**config.mk**
```make
export PLATFORM = asap7
export DESIGN_NAME = cz_flag_unit
export DESIGN_NICKNAME = d
export VERILOG_FILES = /design/src/rtl/cz_flag_unit_pkg.sv /design/src/rtl/cz_flag_unit_sat_counter.sv /design/src/rtl/cz_flag_unit.sv
export SDC_FILE = /design/constraint.sdc
export NUM_CORES = 1
export LEC_CHECK = 0
export BUFFER_PORTS_ARGS = -buffer_cell BUFx2_ASAP7_75t_R
export CAP_MARGIN = 10
export CORE_MARGIN = 1
export CORE_UTILIZATION = 35
export CORNER = TC
export CTS_CLUSTER_SIZE = 28
export DETAILED_ROUTE_END_ITERATION = 6
export PLACE_DENSITY = 0.65
export SLEW_MARGIN = 30
export SYNTH_ARGS = -nofsm -noshare
export SYNTH_HDL_FRONTEND = slang
export SYNTH_HIERARCHICAL = 1
export SYNTH_MINIMUM_KEEP_SIZE = 0
export SYNTH_SLANG_ARGS = --single-unit
```
**constraint.sdc**
```tcl
# times in ps, capacitances in fF
create_clock -name clk -period 710 [get_ports clk]
set_input_delay 106.5 -clock clk [delete_from_list [all_inputs] [get_ports clk]]
set_output_delay 106.5 -clock clk [all_outputs]
set_load 10 [all_outputs]
```
**src/rtl/cz_flag_unit_pkg.sv**
```systemverilog
// Shared core definitions: ALU op and condition encodings, default datapath width.
package cz_flag_unit_pkg;

   localparam int unsigned WIDTH_DEF = 16;
   localparam int unsigned COND_W    = 2;

   localparam logic [1:0] ALU_OP_NOP = 2'b11;

   // Condition field is {c_in, z_in}
   localparam logic [COND_W-1:0] COND_NONE = 2'b00;
   localparam logic [COND_W-1:0] COND_ON_C = 2'b10;
   localparam logic [COND_W-1:0] COND_ON_Z = 2'b01;

   function automatic logic cond_on_z(input logic c_in, input logic z_in);
      return {c_in, z_in} == COND_ON_Z;
   endfunction

endpackage

```
**src/rtl/cz_flag_unit_sat_counter.sv**
```systemverilog
// Saturating up-counter; holds at all-ones instead of wrapping.
module sat_counter #(
   parameter int unsigned CNT_W = 16
) (
   input  logic             clk,
   input  logic             rst_n,
   input  logic             en,
   output logic [CNT_W-1:0] q
);

   always_ff @(posedge clk or negedge rst_n) begin
      if (!rst_n) begin
         q <= '0;
      end else if (en && (q != {CNT_W{1'b1}})) begin
         q <= q + CNT_W'(1);
      end
   end

endmodule

```
**src/rtl/cz_flag_unit.sv**
```systemverilog
// Architectural C/Z flag register with EX/MEM commit, flag forwarding to
// alu_op_ctrl, load-to-Z interlock and nullified-instruction counter.
module cz_flag_unit
   import cz_flag_unit_pkg::*;
#(
   parameter int unsigned WIDTH      = WIDTH_DEF,
   parameter int unsigned LOAD_Z_FWD = 1,
   parameter int unsigned CNT_W      = 16
) (
   input  logic             clk,
   input  logic             rst_n,
   input  logic             ex_valid,
   input  logic             ex_stall,
   input  logic             ex_flush,
   input  logic             ex_nullified,
   input  logic             ex_wr_c,
   input  logic             ex_wr_z,
   input  logic             ex_rtype,
   input  logic             ex_c_in,
   input  logic             ex_z_in,
   input  logic             alu_carry,
   input  logic [WIDTH-1:0] alu_result,
   input  logic             mem_valid,
   input  logic             mem_load_z,
   input  logic [WIDTH-1:0] mem_rdata,
   output logic             carry,
   output logic             zero,
   output logic             carry_q,
   output logic             zero_q,
   output logic             flag_stall,
   output logic [CNT_W-1:0] null_count
);

   logic alu_zero;
   logic load_zero;
   logic mem_commit;
   logic ex_advance;
   logic ex_commit;
   logic null_en;

   assign alu_zero   = (alu_result == '0);
   assign load_zero  = (mem_rdata == '0);
   assign mem_commit = mem_valid & mem_load_z;

   // An EX instruction advances unless held, squashed or interlocked
   assign ex_advance = ex_valid & ~ex_stall & ~ex_flush & ~flag_stall;
   assign ex_commit  = ex_advance & ~ex_nullified;
   assign null_en    = ex_advance & ex_nullified;

   // Forward mux and load-to-Z interlock
   always_comb begin
      carry      = carry_q;
      zero       = zero_q;
      flag_stall = 1'b0;
      if (LOAD_Z_FWD != 0) begin
         if (mem_commit) begin
            zero = load_zero;
         end
      end else begin
         flag_stall = mem_commit & ex_valid & ex_rtype &
                      cond_on_z(ex_c_in, ex_z_in) & ~ex_flush;
      end
   end

   // EX writes win over a same-edge MEM load write: EX is the younger instruction
   always_ff @(posedge clk or negedge rst_n) begin
      if (!rst_n) begin
         carry_q <= 1'b0;
         zero_q  <= 1'b0;
      end else begin
         if (ex_commit && ex_wr_c) begin
            carry_q <= alu_carry;
         end
         if (ex_commit && ex_wr_z) begin
            zero_q <= alu_zero;
         end else if (mem_commit) begin
            zero_q <= load_zero;
         end
      end
   end

   sat_counter #(
      .CNT_W (CNT_W)
   ) u_null_cnt (
      .clk   (clk),
      .rst_n (rst_n),
      .en    (null_en),
      .q     (null_count)
   );

endmodule

```
==> impl_metrics.py <==
metrics = {
    "logic_synthesis": {
        "synth-main-ff-cell": "DFFASRHQNx1",
        "synth_area_per_cell_um2": 0.1387,
        "seq_area_frac_synth_pct": 44.32,
        "synth.ff_latch_count": 18,
        "synth.distinct_cells": 22,
        "yosys.area.top_type": "DFFASRHQNx1",
        "ys_top_cells_by_area": "DFFASRHQNx1 (44%), OR4x1 (8.6%), INVx1 (6.8%)",
        "yosys_warnings": 33,
        "netlist_area_um2": 15.40,
        "netlist.area_leader.share_pct": 44.32,
        "yosysMostFrequentCell": "INVx1",
        "synth_commonest_cells": "INVx1 (24), DFFASRHQNx1 (18), OR4x1 (13), OR3x1 (10), OA21x2 (6)",
        "syn_inst": 111,
        "ys_async_sr_fraction_pct": 100.0,
    },
    "worst_hold_path": {
        "hp-class": "flop to flop",
    },
    "grt": {
        "grt_first_pass_wirelength_um": 563,
        "grt_overflow_total": 0,
        "grt_pass1_vias": 1354,
        "grt_start_max_net_pins": 19,
        "track_usage_pct": 5.858,
    },
    "floorplanning": {
        "ios": 67,
        "die_w_um": 8.632,
        "dieArea_um2": 74.51,
        "core_um2": 42.69,
        "core.rowCount": 24,
        "initial_utilization_pct": 36.06,
        "die_h_um": 8.632,
    },
    "critical_path": {
        "slowest_delay_ps": 40,
        "r2r_setup_slack_ps": 424,
        "cp_data_arrival_time_ps": 248,
        "r2r_cells": 4,
        "cpMaxStageDelayCell": "BUFx2",
        "cp_cell_sequence": "BUFx2, OR4x1, OR3x1, OAI21x1, BUFx2",
        "crit_type": "input pin to output port",
        "r2r-end": "u_null_cnt/q[10]",
        "rr_startpoint": "u_null_cnt/q[3]",
        "startpoint_type": "input pin",
        "path_common_cell": "BUFx2",
        "crit_end": "zero",
        "end_kind": "output port",
        "cp_max_fo": 2,
        "crit_path_start": "mem_rdata[9]",
        "required_ps": 604,
    },
    "pwr": {
        "leakage_nw": 15.51,
        "powerDensity_nw_per_um2": 4036,
        "ir_drop_uv": 711.2,
        "power.total_mw": 0.08857,
    },
    "timing": {
        "max_slew_margin_pct": 75.61,
        "period_needed_ps": 354.2,
        "fmax_mhz": 2823,
        "grt_setup_unrepaired": "no",
        "setup_violations": 0,
        "tightest_slew_ps": 78.04,
        "whs_ps": 59.18,
        "clock_skew_ps": 3.288,
        "finalHoldViolCount": 0,
        "tns_ps": 0,
        "period_share_pct": 49.89,
        "slew_viol_final": 0,
    },
    "final_layout": {
        "fin_cells": 237,
        "multiInputGateArea_um2": 7.100,
        "layout.nets": 237,
        "area_growth_pct": 42.52,
        "antenna_cells": 0,
        "nFillCells": 239,
        "drive_above_1_share_pct": 41.27,
        "seqCellArea_um2": 6.823,
    },
    "clock_network": {
        "clockBufferDepth": 2,
        "htreeDepth": 1,
        "root_buffer": "BUFx2",
        "cts_tree": "built",
        "hold_buffers": 0,
        "postCtsSetupBuffers": 0,
        "numCtsBuffers": 3,
        "clock-sinks": 18,
        "path_clk_slew_ps": 28,
        "worstSkewPairLatency_ps": 43,
        "cts.repair.resized": 0,
    },
    "drt": {
        "wl_per_cell_um": 1.430,
        "ant_nets": 0,
        "vias": 1307,
        "viasPerCell": 5.515,
        "dr.pass1.iters": 2,
        "drt-initial-drc-count": 4,
        "drc": 0,
        "routed_wirelength_um": 339,
    },
    "placement": {
        "hpwl_um": 300.7,
        "dpl.cell_count": 234,
        "place.port_buffers": 62,
        "routabilityCongestion": 0.5316,
    },
    "job": {
        "maxCapViolCount": 0,
    },
    "run_status": {
        "status": "complete, no violations",
    },
}
-- flip-flops by register name, indices dropped and copies added, names as in the netlist --
name,cells
carry,1
u_null_cnt/q,16
zero_q,1
-- where the power goes --
| part | leakage [nW] | switching (mW) | internal, mW | total (mW) |
|---|---|---|---|---|
| registers | 3.01 | 0.00542 | 0.0289 | 0.0343 |
| clock network | 0.205 | 0.00831 | 0.00441 | 0.0127 |
| logic | 12.3 | 0.0276 | 0.0139 | 0.0415 |
-- placed cells by master (no fill, tap or decap) --
cell type,count
BUFx2,65
INVx1,24
DFFASRHQNx1,18
TIEHIx1,18
OR4x1,13
OR3x1,10
OA21x2,6
OAI21x1,5
XNOR2x2,5
OR5x1,4
XNOR2x1,4
NAND2x1,3
AO21x1,3
NOR3x1,3
NOR2x1,2
AND4x1,1
OR5x2,1
AND5x1,1
TIELOx1,1
AND2x2,1
AOI21x1,1
-- per-layer routing --
layer  GRT usage [%]  routed length [um]  vias to the layer above
M7                 0                   0                        -
M6                 0                   0                        0
M5             4.846                  41                        0
M4             2.776                  30                       44
M3             11.37                 160                       96
M2             10.01                 106                      659
M1                 -                   -                      508
-- per-stage QoR --
step           cell area, um^2  utilization, %  setup slack, ps
2_1_floorplan            16.10               -            379.1
3_3_place_gp             21.72           50.89            355.0
3_5_place_dp             21.72           50.89            355.3
4_1_cts                  21.94           51.40            354.9
5_1_grt                  21.94           51.40            352.9
6_report                 21.94           51.40            355.8
-- worst min path at each step --
stage / start / endpoint / slack [ps] / cells past startpoint
2_1_floorplan: u_null_cnt/q[15] / u_null_cnt/q[15] / 57 / 1
3_3_place_gp: u_null_cnt/q[15] / u_null_cnt/q[15] / 59 / 1
3_5_place_dp: u_null_cnt/q[15] / u_null_cnt/q[15] / 61 / 1
4_1_cts: u_null_cnt/q[15] / u_null_cnt/q[15] / 60 / 1
5_1_grt: u_null_cnt/q[15] / u_null_cnt/q[15] / 63 / 1
6_report: u_null_cnt/q[15] / u_null_cnt/q[15] / 59 / 1
-- cell families (layout without fill, tap and decap cells) --
logic type | Yosys count | in the layout | share of synthesized area (%)
compound gates | 15 | 15 | 10.23
xor+xnor | 9 | 9 | 9.754
buf+inv | 27 | 89 | 8.712
flops | 18 | 18 | 44.32
other cells | 3 | 19 | 0.8523
simple gates | 39 | 39 | 26.14
-- critical path: cells and delay by family --
kind | cells | cell delay, ps
simple gates | 2 | 69
buf+inv | 2 | 55
compound gates | 1 | 16
-- area by class of cell --
cell class	count	area share, %
multi-input combinational	63	32.36
tap	48	6.379
clock buffer	3	0.9967
sequential	18	31.10
tie	19	3.787
inverter	24	4.784
timing repair buffer	62	20.60
Power figures use the tool's default switching activity.
